**config.mk**
```make
export PLATFORM = asap7
export DESIGN_NAME = clk_div_prog
export DESIGN_NICKNAME = d
export VERILOG_FILES = /design/src/rtl/clk_div_prog.sv
export SDC_FILE = /design/constraint.sdc
export NUM_CORES = 1
export LEC_CHECK = 0
export ABC_AREA = 0
export BUFFER_PORTS_ARGS = -buffer_cell BUFx2_ASAP7_75t_R
export CAP_MARGIN = 20
export CELL_PAD_IN_SITES_DETAIL_PLACEMENT = 1
export CELL_PAD_IN_SITES_GLOBAL_PLACEMENT = 1
export CORE_MARGIN = 2.5
export CORE_UTILIZATION = 30
export CORNER = BC
export DETAILED_ROUTE_END_ITERATION = 10
export PLACE_DENSITY_LB_ADDON = 0.1
export SYNTH_ARGS = -nofsm -noshare
export SYNTH_HDL_FRONTEND = slang
export SYNTH_SLANG_ARGS = --single-unit
```
**constraint.sdc**
```tcl
# times in ps, capacitances in fF
create_clock -name clk -period 690 [get_ports clk]
set_clock_uncertainty 15 [all_clocks]
set_input_delay 0 -clock clk [delete_from_list [all_inputs] [get_ports clk]]
set_output_delay 0 -clock clk [all_outputs]
set_load 2 [all_outputs]
```
**src/rtl/clk_div_prog.sv**
```systemverilog
// clk_div_prog: runtime-programmable integer clock divider with duty control and tick strobe
// Ports: clk/rst (sync, active-high) | en run enable, 0 parks outputs | load captures div_in/high_in (clamped)
//        clk_out divided level | tick last cycle of period | cnt_o phase | div_o active divisor | pending shadow waiting
module clk_div_prog #(
  parameter int WIDTH        = 8,
  parameter int DEFAULT_DIV  = 8,
  parameter int DEFAULT_HIGH = 4
) (
  input  logic             clk,
  input  logic             rst,
  input  logic             en,
  input  logic             load,
  input  logic [WIDTH-1:0] div_in,
  input  logic [WIDTH-1:0] high_in,
  output logic             clk_out,
  output logic             tick,
  output logic [WIDTH-1:0] cnt_o,
  output logic [WIDTH-1:0] div_o,
  output logic             pending
);
  typedef enum logic {IDLE, RUN} state_t;
  localparam logic [WIDTH-1:0] ONE = WIDTH'(1);
  localparam logic [WIDTH-1:0] TWO = WIDTH'(2);
  localparam logic [WIDTH-1:0] DEF_D = WIDTH'(DEFAULT_DIV);
  localparam logic [WIDTH-1:0] DEF_H = WIDTH'(DEFAULT_HIGH);
  state_t           r_state, w_state_n;
  logic [WIDTH-1:0] r_cnt, r_div, r_high, r_sdiv, r_shigh;
  logic [WIDTH-1:0] w_cnt_n, w_div_n, w_high_n, w_sdiv_n, w_shigh_n, w_dc, w_hc;
  logic             r_pend, r_clk, r_tick;
  logic             w_pend_n, w_clk_n, w_tick_n, w_wrap, w_bound;
  always_ff @(posedge clk) begin
    if (rst) begin
      r_state <= IDLE;
      r_cnt   <= '0;
      r_div   <= DEF_D;
      r_high  <= DEF_H;
      r_sdiv  <= '0;
      r_shigh <= '0;
      r_pend  <= 1'b0;
      r_clk   <= 1'b0;
      r_tick  <= 1'b0;
    end else begin
      r_state <= w_state_n;
      r_cnt   <= w_cnt_n;
      r_div   <= w_div_n;
      r_high  <= w_high_n;
      r_sdiv  <= w_sdiv_n;
      r_shigh <= w_shigh_n;
      r_pend  <= w_pend_n;
      r_clk   <= w_clk_n;
      r_tick  <= w_tick_n;
    end
  end
  // A boundary is any edge spent in IDLE or a wrap edge; settings only change there,
  // so outputs for the next cycle are derived from the post-apply divisor/high count.
  always_comb begin
    w_dc      = (div_in < TWO) ? TWO : div_in;
    w_hc      = (high_in == '0) ? ONE : (high_in >= w_dc) ? w_dc - ONE : high_in;
    w_wrap    = (r_state == RUN) && en && (r_cnt == r_div - ONE);
    w_bound   = (r_state == IDLE) || w_wrap;
    w_div_n   = (w_bound && load) ? w_dc : (w_bound && r_pend) ? r_sdiv : r_div;
    w_high_n  = (w_bound && load) ? w_hc : (w_bound && r_pend) ? r_shigh : r_high;
    w_sdiv_n  = (!w_bound && load) ? w_dc : r_sdiv;
    w_shigh_n = (!w_bound && load) ? w_hc : r_shigh;
    w_pend_n  = !w_bound && (load || r_pend);
    w_state_n = en ? RUN : IDLE;
    w_cnt_n   = ((r_state == RUN) && en && !w_wrap) ? r_cnt + ONE : '0;
    w_clk_n   = en && (w_cnt_n < w_high_n);
    w_tick_n  = en && (w_cnt_n == w_div_n - ONE);
  end
  assign clk_out = r_clk;
  assign tick    = r_tick;
  assign cnt_o   = r_cnt;
  assign div_o   = r_div;
  assign pending = r_pend;
endmodule

```
==> key figures, run 1 <==
Global routing
  – Global-route track usage on M3: 10.2%
  – M4 usage: 1.34%
  – Wire length of the first global-routing pass: 1.99 mm
  – Overflow after GRT: 0
  – M2 usage: 10.9%
  – Vias in the first global route: 3644
  – Pin count of the biggest net entering global routing: 29
  – Overall fraction of global-route tracks in use: 4.90%
  – Layer with the highest usage after global routing: M2

Timing
  – Worst Hold Slack: 0.965 ps
  – Part of the cycle the worst path needs: 54.7%
  – TNS Setup: 0 ps
  – Final worst setup slack: 312 ps
  – Slew at the pin closest to its max-slew limit: about 160 ps
  – Clock period minus final worst setup slack: 378 ps
  – Fmax: 2.65 GHz
  – Final Hold Vio Count: 0
  – Number of setup violations in the final report: 0
  – Slew HR: between 50% and 60%
  – Unrepaired setup endpoints after global routing: false
  – Final Max Slew Viols: 0

Final layout
  – Antenna Cells: 0
  – Most common cell after layout, fill and taps aside: BUFx2_ASAP7_75t_R
  – Layout Nets: between 400 and 500
  – Final Cell Area: about 57 sq um
  – Fraction of the core area covered by cells at the end of the flow: between 30% and 40%
  – Area Overhead vs Synth: 16.6%
  – Fraction of layout cells with a size suffix above 1: 41.8%
  – Leading cell types in the layout, fill and taps excluded: BUFx2_ASAP7_75t_R (84), INVx1_ASAP7_75t_R (46), DFFHQNx1_ASAP7_75t_R (44)

CTS
  – Clk slew on worst S/H paths: about 22 ps
  – Clock insertion delay at the later pin of the skew report: ~44 ps
  – Number of clock sinks seen by CTS: 44
  – CTS H-Tree Depth: 2
  – Setup bufs post-CTS: 0
  – Buffer levels on the longest clock path: 2
  – Cts bufs inserted: 5
  – CTS tree: built
  – CTS Root Cell: BUFx4_ASAP7_75t_R

Power
  – Pwr dens: ~4500 mW/mm^2
  – IR drop worst, VDD: 1050 uV
  – Leakage power: between 30 and 40 nW

Synth
  – Count of mapped cells out of synthesis: 398
  – Xor and xnor area share after synthesis: under 10%
  – Adder and majority cell fraction of the synthesized area: 0.269%
  – Synth area leaders: DFFHQNx1_ASAP7_75t_R (26%), NAND2x1_ASAP7_75t_R (7.5%), XNOR2x2_ASAP7_75t_R (5.3%)
  – Number of nets in the synthesized netlist: approximately 420
  – Dominant cell type by area after synthesis: DFFHQNx1_ASAP7_75t_R
  – Asr flop ratio synth: 0%
  – Area share of and/or/nand/nor cells after synthesis: 31.9%
  – Syn avg cell area: 0.122 sq um
  – Top FF cell, synth: DFFHQNx1_ASAP7_75t_R
  – Largest family of logic cells by synthesized area: simple AND/OR/NAND/NOR gates
  – Compound-cell area share of the yosys netlist: between 20% and 30%
  – Top cell type's share of synthesized area: a little over a quarter
  – Number of synthesis warnings: 1
  – Total of flip-flops plus latches after synthesis: 44
  – Unique masters post-synth: 46
  – Cell area after technology mapping: 48.7 sq um
  – Sequential share of the synthesized area: 26.3%

Critical path
  – Critical Path Start Type: register
  – CP startpoint: div_o[1]
  – Worst Setup End Kind: register
  – CP endpoint: tick
  – Worst R2R End: tick
  – Worst R2R Path Depth: 11
  – Worst flop-to-flop path startpoint: div_o[1]
  – Slowest cell on the critical path: DFFHQNx1_ASAP7_75t_R
  – Worst Path Class, Setup: reg -> reg
  – Worst EP arrival: 397 ps
  – Cell-by-cell trace of the critical path: AND5x2, OR3x1, AND4x2, NOR2x2, AO21x2, NAND2x1, AO221x2, XNOR2x2, XNOR2x1, OR5x1, AOI221x1
  – Crit path required time: 709 ps
  – Largest stage delay on the critical path: 63 ps
  – Largest fanout on the critical path: 15
  – Flop2flop setup slack: 312 ps

Floorplan
  – Die Span Y: about 18 um
  – Core area: 158 sq um
  – Number of cell rows: 46
  – Area of the die: 315 sq um
  – Top-Level Pins: 39
  – Initial Util: 30.9%
  – Horizontal extent of the die: roughly 18 um

Flow run
  – Max Cap Viol: 0

Routing
  – Antenna Nets Post-Route: 0
  – Detail-routed net length per standard cell: 2.31 um
  – Number of DRC violations after detailed-routing iteration 0: roughly 70
  – Total number of vias: 3739
  – Residual DRC count: 0
  – Router iterations before antenna repair: 4
  – Vias per inst: 6.66
  – Total Wirelength: 1.30 mm

Placed design
  – Instance area at placement: 52.5 sq um
  – Post-DP HPWL: 1.01 mm
  – Routability congestion estimate from global placement: 0.535
  – Worst slack at placement: 316 ps
  – Count of input and output buffers: 38

Run status
  – Status: completed

Hold path
  – Worst min-delay path class: in -> reg
==> registers in the layout (all words and copies together), names as in the netlist <==
register  count
div_o         8
r_high        8
tick          1
r_shigh       8
pending       1
clk_out       1
r_state       1
cnt_o         8
r_sdiv        8
==> cell families (layout without fill, tap and decap cells) <==
family                   Yosys count  count (layout)
flip-flops                        44              44
adder cells (fa/ha/maj)            1               1
AO/OA/AOI/OAI                    100             100
buffers and inverters             67             138
AND/OR/NAND/NOR                  161             161
XOR/XNOR                          25              25
==> cells in the mapped netlist (all sizes together) (7+ instances only) <==
library cell  number
INV               46
DFFHQN            44
NAND2             42
AO21              25
AND2              23
OR3               22
BUF               21
OA211             21
AND3              18
XNOR2             18
NOR2              15
AND4              11
OR2               10
OA21               9
AO221              7
XOR2               7
==> routing by layer <==
metal  share of wire, %  wire length [um]
M2                   44               572
M3                   48               626
M4                  5.5                71
M5                  1.9                25
M6                    0                 0
M7                    0                 0
==> stage by stage <==
| step | instances | power [mW] |
|---|---|---|
| 3_3_place_gp | 507 | 0.188 |
| 4_1_cts | 561 | 0.260 |
| 3_5_place_dp | 507 | 0.188 |
| 2_1_floorplan | 398 | 0.177 |
| 5_1_grt | 561 | 0.266 |
| 6_report | 561 | 0.258 |
==> critical path, delay by kind of cell (launching register included) <==
family / cells / cell delay (ps)
AO/OA/AOI/OAI: 3 / 77
AND/OR/NAND/NOR: 6 / 163
XOR/XNOR: 2 / 43
flip-flops: 1 / 63
==> timing repair <==
item / CTS / global route
resized for setup: 0 / 0
hold endpoints to repair: 36 / 0
hold buffers: 46 / 0
==> report_power, final <==
| part | leakage [nW] | switching, mW | internal [mW] |
|---|---|---|---|
| Combinational | 27.6 | 0.0422 | 0.0407 |
| Sequential | 7.11 | 0.00502 | 0.102 |
| Clock | 0.794 | 0.0355 | 0.0321 |
==> cell type report <==
type / instances / area [sq um]
timing repair buffer: 84 / 6.12
sequential: 44 / 12.8
inverter: 46 / 2.01
clock inverter: 1 / 0.117
clock buffer: 7 / 0.860
multi-input combinational: 287 / 32.2
tap: 92 / 2.68
fill: 956 / 101
==> worst min-delay path by stage <==
stage	startpoint	to	slack, ps	depth (start not counted)
after floorplan	en	r_state	-8	2
after global placement	div_in[2]	r_sdiv[2]	14	2
after detailed placement	div_in[2]	r_sdiv[2]	15	2
after CTS	en	tick	0.5	6
after global routing	div_in[2]	r_sdiv[2]	2	5
final	high_in[6]	r_high[6]	1	6
(Power assumes the default switching activity.)
==> run 2, diff against run 1 <==
clock period = 322 ps   (was 690 ps; I/O delays follow)
==> key figures, run 2 (same netlist as run 1, synthesis figures left out) <==
Run status
  – Status: complete, but fails checks
  – Violations in the final reports: negative hold slack, negative setup slack

Global routing
  – Wire length of the first global-routing pass: 2.12 mm
  – Overall fraction of global-route tracks in use: between 5 and 6%
  – Pin count of the biggest net entering global routing: 28
  – Vias in the first global route: 4045
  – Overflow after GRT: 0

CTS
  – CTS Root Cell: BUFx4_ASAP7_75t_R
  – Cts bufs inserted: 5
  – Number of clock sinks seen by CTS: 44
  – Clock insertion delay at the later pin of the skew report: approximately 45 ps
  – CTS H-Tree Depth: 2
  – CTS tree: built
  – Clk slew on worst S/H paths: 22 ps
  – Buffer levels on the longest clock path: 2

Routing
  – Vias per inst: 6.40
  – Total Wirelength: 1.36 mm
  – Antenna Nets Post-Route: 0
  – Detail-routed net length per standard cell: 2.15 um
  – Total number of vias: 4057
  – Number of DRC violations after detailed-routing iteration 0: 54
  – Router iterations before antenna repair: 4
  – Residual DRC count: 0

Timing
  – Clock period minus final worst setup slack: between 300 and 400 ps
  – TNS Setup: -26.9 ps
  – Slew at the pin closest to its max-slew limit: 62.5 ps
  – Worst Hold Slack: -0.986 ps
  – Unrepaired setup endpoints after global routing: true
  – Final worst setup slack: -16.2 ps
  – Part of the cycle the worst path needs: 105%
  – Number of setup violations in the final report: 2
  – Final Max Slew Viols: 0
  – Slew HR: 80.5%
  – Fmax: around 3.0 GHz
  – Final Hold Vio Count: 2

Power
  – IR drop worst, VDD: 2800 uV
  – Pwr dens: around 9700 mW/mm^2
  – Leakage power: 43.8 nW
  – Total design power: 0.618 mW

Critical path
  – CP startpoint: div_o[2]
  – Crit path required time: 343 ps
  – Worst flop-to-flop path startpoint: div_o[2]
  – Worst EP arrival: 359 ps
  – Largest fanout on the critical path: 5
  – Worst Setup End Kind: register
  – Worst Path Class, Setup: reg -> reg
  – Critical Path Start Type: register

Final layout
  – Non-filler instance count after layout: 634
  – Area Overhead vs Synth: 31.1%
  – Antenna Cells: 0
  – Most common cell after layout, fill and taps aside: BUFx2_ASAP7_75t_R
  – Fraction of layout cells with a size suffix above 1: 49.8%
  – Leading cell types in the layout, fill and taps excluded: BUFx2_ASAP7_75t_R (79), BUFx3_ASAP7_75t_R (72), INVx1_ASAP7_75t_R (46)
  – Layout Nets: 561

Floorplan
  – Core area: 158 sq um
  – Area of the die: 315 sq um
  – Number of cell rows: 46
  – Die Span Y: 17.7 um
  – Top-Level Pins: 39
  – Horizontal extent of the die: about 18 um
  – Initial Util: 30.9%

Flow run
  – Max Cap Viol: 0

Placed design
  – Post-DP HPWL: 1.09 mm
  – Routability congestion estimate from global placement: roughly 0.55
  – Count of input and output buffers: 38
  – Worst slack at placement: -18.7 ps
  – Cells after DPL: 571

Hold path
  – Worst min-delay path class: in -> reg
  – Worst hold path startpoint: en
## run 2: cell type report
| cell class | count | area [sq um] |
|---|---|---|
| fillers | 1034 | 93.7 |
| multi-input cells | 289 | 32.4 |
| flip-flops and latches | 44 | 12.8 |
| repair buffers | 155 | 12.6 |
| well taps | 92 | 2.68 |
| inverters | 46 | 2.01 |
| clock buffers | 7 | 1.18 |
| clock inverters | 1 | 0.0729 |
## run 2: layer usage
metal	track usage, %	vias up	wire, um
M1	-	1690	-
M2	11.0	2231	563
M3	11.4	121	701
M4	1.35	15	73
M5	1.07	0	22
M6	0	0	0
M7	0	-	0
## run 2: worst paths after layout
| check | cells past startpoint | to | slack [ps] |
|---|---|---|---|
| worst min register to register | 1 | r_shigh[2] | 26 |
| worst min-delay path | 6 | r_state | -1 |
| worst max register to register | 12 | tick | -16 |
| worst max-delay path | 12 | tick | -16 |
## run 2: timing repair
item	in CTS	in global routing
endpoints found under the setup margin	2	2
gates resized for setup	1	0
pin swaps	12	13
setup buffers	7	5
endpoints found under the hold margin	30	0
hold buffers	41	0
cloned	2	0
## run 2: per-stage QoR
| stage | util (%) | hold WS (ps) | cell area, sq um |
|---|---|---|---|
| floorplan | - | -8.04 | 48.7 |
| global placement | 37.0 | 13.8 | 58.3 |
| detailed placement | 37.0 | 14.0 | 58.3 |
| CTS | 40.2 | 0.0460 | 63.4 |
| global route | 40.5 | 0.169 | 63.9 |
| finish | 40.5 | -0.986 | 63.9 |
## run 2: worst max-delay path, cell delays in order, from the launching register on
cell and delay [ps]:
DFFHQNx2_ASAP7_75t_R 52, XOR2x2_ASAP7_75t_R 31, OR3x1_ASAP7_75t_R 13, AO21x1_ASAP7_75t_R 17
AOI211x1_ASAP7_75t_R 28, BUFx3_ASAP7_75t_R 25, AOI22x1_ASAP7_75t_R 10, AND4x1_ASAP7_75t_R 30
XNOR2x2_ASAP7_75t_R 29, OR3x1_ASAP7_75t_R 20, AND2x2_ASAP7_75t_R 14, OR5x1_ASAP7_75t_R 33
AOI221x1_ASAP7_75t_R 11
## run 2: power by group
group | total [mW] | switching (mW) | internal, mW
Combinational | 0.215 | 0.102 | 0.114
Clock | 0.177 | 0.0757 | 0.101
Sequential | 0.226 | 0.00725 | 0.219
==> run 3, diff against run 2 <==
RECOVER_POWER = 50   (was default)
==> key figures, run 3 (same netlist as run 1, synthesis figures left out) <==
Run status
  – Status: complete, but fails checks
  – Violations in the final reports: negative hold slack, negative setup slack

Timing
  – TNS Setup: -26.9 ps
  – Part of the cycle the worst path needs: 105%
  – Final Max Slew Viols: 0
  – Worst Hold Slack: -0.979 ps
  – Clock period minus final worst setup slack: 338 ps
  – Number of setup violations in the final report: 2
  – Slew at the pin closest to its max-slew limit: approximately 62 ps
  – Final Hold Vio Count: 2
  – Final worst setup slack: -16.2 ps
  – Unrepaired setup endpoints after global routing: true
  – Slew HR: approximately four fifths
  – Fmax: 2.96 GHz

CTS
  – Number of clock sinks seen by CTS: 44
  – Clk slew on worst S/H paths: 22 ps
  – Buffer levels on the longest clock path: 2
  – CTS tree: built
  – Clock insertion delay at the later pin of the skew report: 45 ps
  – CTS H-Tree Depth: 2
  – CTS Root Cell: BUFx4_ASAP7_75t_R
  – Cts bufs inserted: 5

Floorplan
  – Top-Level Pins: 39
  – Horizontal extent of the die: 17.7 um
  – Number of cell rows: 46
  – Initial Util: 30.9%
  – Die Span Y: 17.7 um
  – Core area: 158 sq um
  – Area of the die: 315 sq um

Power
  – Portion of total power attributed to combinational logic: 34.8%
  – Switching share of power: 29.9%
  – Net switching power figure: around 0.18 mW
  – Pint: 0.433 mW
  – Leakage power: 43.5 nW
  – Pwr dens: 9690 mW/mm^2
  – Relative contribution of the clock network to total power: roughly 29%
  – Sequential fraction of design power: 36.6%
  – IR drop worst, VDD: around 2800 uV

Placed design
  – Cells after DPL: around 570
  – Instance area at placement: 58.3 sq um
  – Post-DP HPWL: between 1 and 1.5 mm
  – Routability congestion estimate from global placement: between 0.5 and 0.6
  – Count of input and output buffers: 38
  – Worst slack at placement: -18.7 ps

Routing
  – Residual DRC count: 0
  – Detail-routed net length per standard cell: ~2.1 um
  – Router iterations before antenna repair: 4
  – Number of DRC violations after detailed-routing iteration 0: 54
  – Antenna Nets Post-Route: 0
  – M2 wire length: 561 um
  – Top Layer Used: M5
  – M4 layer wire length in the routed design: roughly 75 um
  – Total number of vias: about 4100
  – M3 wire length: 700 um
  – Total Wirelength: approximately 1.4 mm
  – Vias per inst: 6.39

Final layout
  – Final Cell Area: 63.7 sq um
  – Area Overhead vs Synth: 30.8%
  – Non-filler instance count after layout: 634
  – Most common cell after layout, fill and taps aside: BUFx2_ASAP7_75t_R
  – Antenna Cells: 0
  – Fraction of layout cells with a size suffix above 1: 49.8%
  – Leading cell types in the layout, fill and taps excluded: BUFx2_ASAP7_75t_R (88), BUFx3_ASAP7_75t_R (63), INVx1_ASAP7_75t_R (46)
  – Layout Nets: 561

Critical path
  – Cell-by-cell trace of the critical path: XOR2x2, OR3x1, AO21x1, AOI211x1, BUFx3, AOI22x1, AND4x1, XNOR2x2, OR3x1, AND2x2, OR5x1, AOI221x1
  – Crit path required time: approximately 340 ps
  – Worst Setup End Kind: register
  – Worst EP arrival: 359 ps
  – Largest delay contributor family on the critical path: simple AND/OR/NAND/NOR gates
  – Slowest cell on the critical path: DFFHQNx2_ASAP7_75t_R
  – Buffer and inverter count on the worst path: 1
  – Worst Path Class, Setup: reg -> reg
  – Cell mode on critical path: OR3x1_ASAP7_75t_R
  – Critical Path Start Type: register
  – Largest fanout on the critical path: 5
  – Largest stage delay on the critical path: 52 ps

Flow run
  – Max Cap Viol: 0

Global routing
  – Vias in the first global route: around 4000
  – Pin count of the biggest net entering global routing: 28
  – Overflow after GRT: 0
  – Wire length of the first global-routing pass: around 2.1 mm
  – Overall fraction of global-route tracks in use: under 10%

Hold path
  – Worst min-delay path class: in -> reg
-- run 3: cell types whose count changed in the layout (fill, tap and decap cells not counted) --
cell               change
BUFx2_ASAP7_75t_R      +9
BUFx3_ASAP7_75t_R      -9
-- run 3: layout make-up --
class                   count  area [sq um]
clock inverters             1        0.0729
fillers                  1031          93.9
inverters                  46          2.01
well taps                  92          2.68
repair buffers            155          12.5
clock buffers               7          1.18
multi-input cells         289          32.4
flip-flops and latches     44          12.8
-- run 3: layer usage --
| metal | vias to the layer above | GRT usage, % |
|---|---|---|
| M6 | 0 | 0 |
| M3 | 126 | 11.4 |
| M2 | 2220 | 11.0 |
| M1 | 1690 | - |
| M5 | 0 | 1.07 |
| M4 | 15 | 1.35 |
| M7 | - | 0 |
-- run 3: what timing repair did --
action | CTS | global route
gates resized for setup | 1 | 0
gates cloned | 2 | 0
endpoints found under the hold margin | 30 | 0
endpoints found under the setup margin | 2 | 2
setup buffers | 7 | 5
hold buffers | 41 | 0
pin swaps | 12 | 13
-- run 3: path summary, 6_finish.rpt --
kind                    from          to  cells past startpoint  slack [ps]
setup / recovery    div_o[2]        tick                     12         -16
hold / removal            en     r_state                      6          -1
setup reg to reg    div_o[2]        tick                     12         -16
hold reg to reg   r_shigh[2]  r_shigh[2]                      1          26
-- run 3: through the flow --
step,util (%),total power [mW]
after floorplan,-,0.379
final,40.4,0.618
after global placement,37.0,0.430
after global routing,40.4,0.636
after detailed placement,37.0,0.431
after CTS,40.2,0.619
-- run 3: tightest hold or removal path, stage by stage --
cell and delay, ps:
BUFx2_ASAP7_75t_R 10, BUFx2_ASAP7_75t_R 13, BUFx2_ASAP7_75t_R 14, NAND2x1_ASAP7_75t_R 12
BUFx2_ASAP7_75t_R 15, INVx1_ASAP7_75t_R 6
-- run 3: power by group through the flow --
stage	registers, mW	clock network [mW]	logic (mW)
finish	0.226	0.177	0.215
CTS	0.226	0.179	0.214
global route	0.227	0.184	0.225
floorplan	0.233	0	0.146
global placement	0.234	0	0.195
detailed placement	0.234	0	0.196
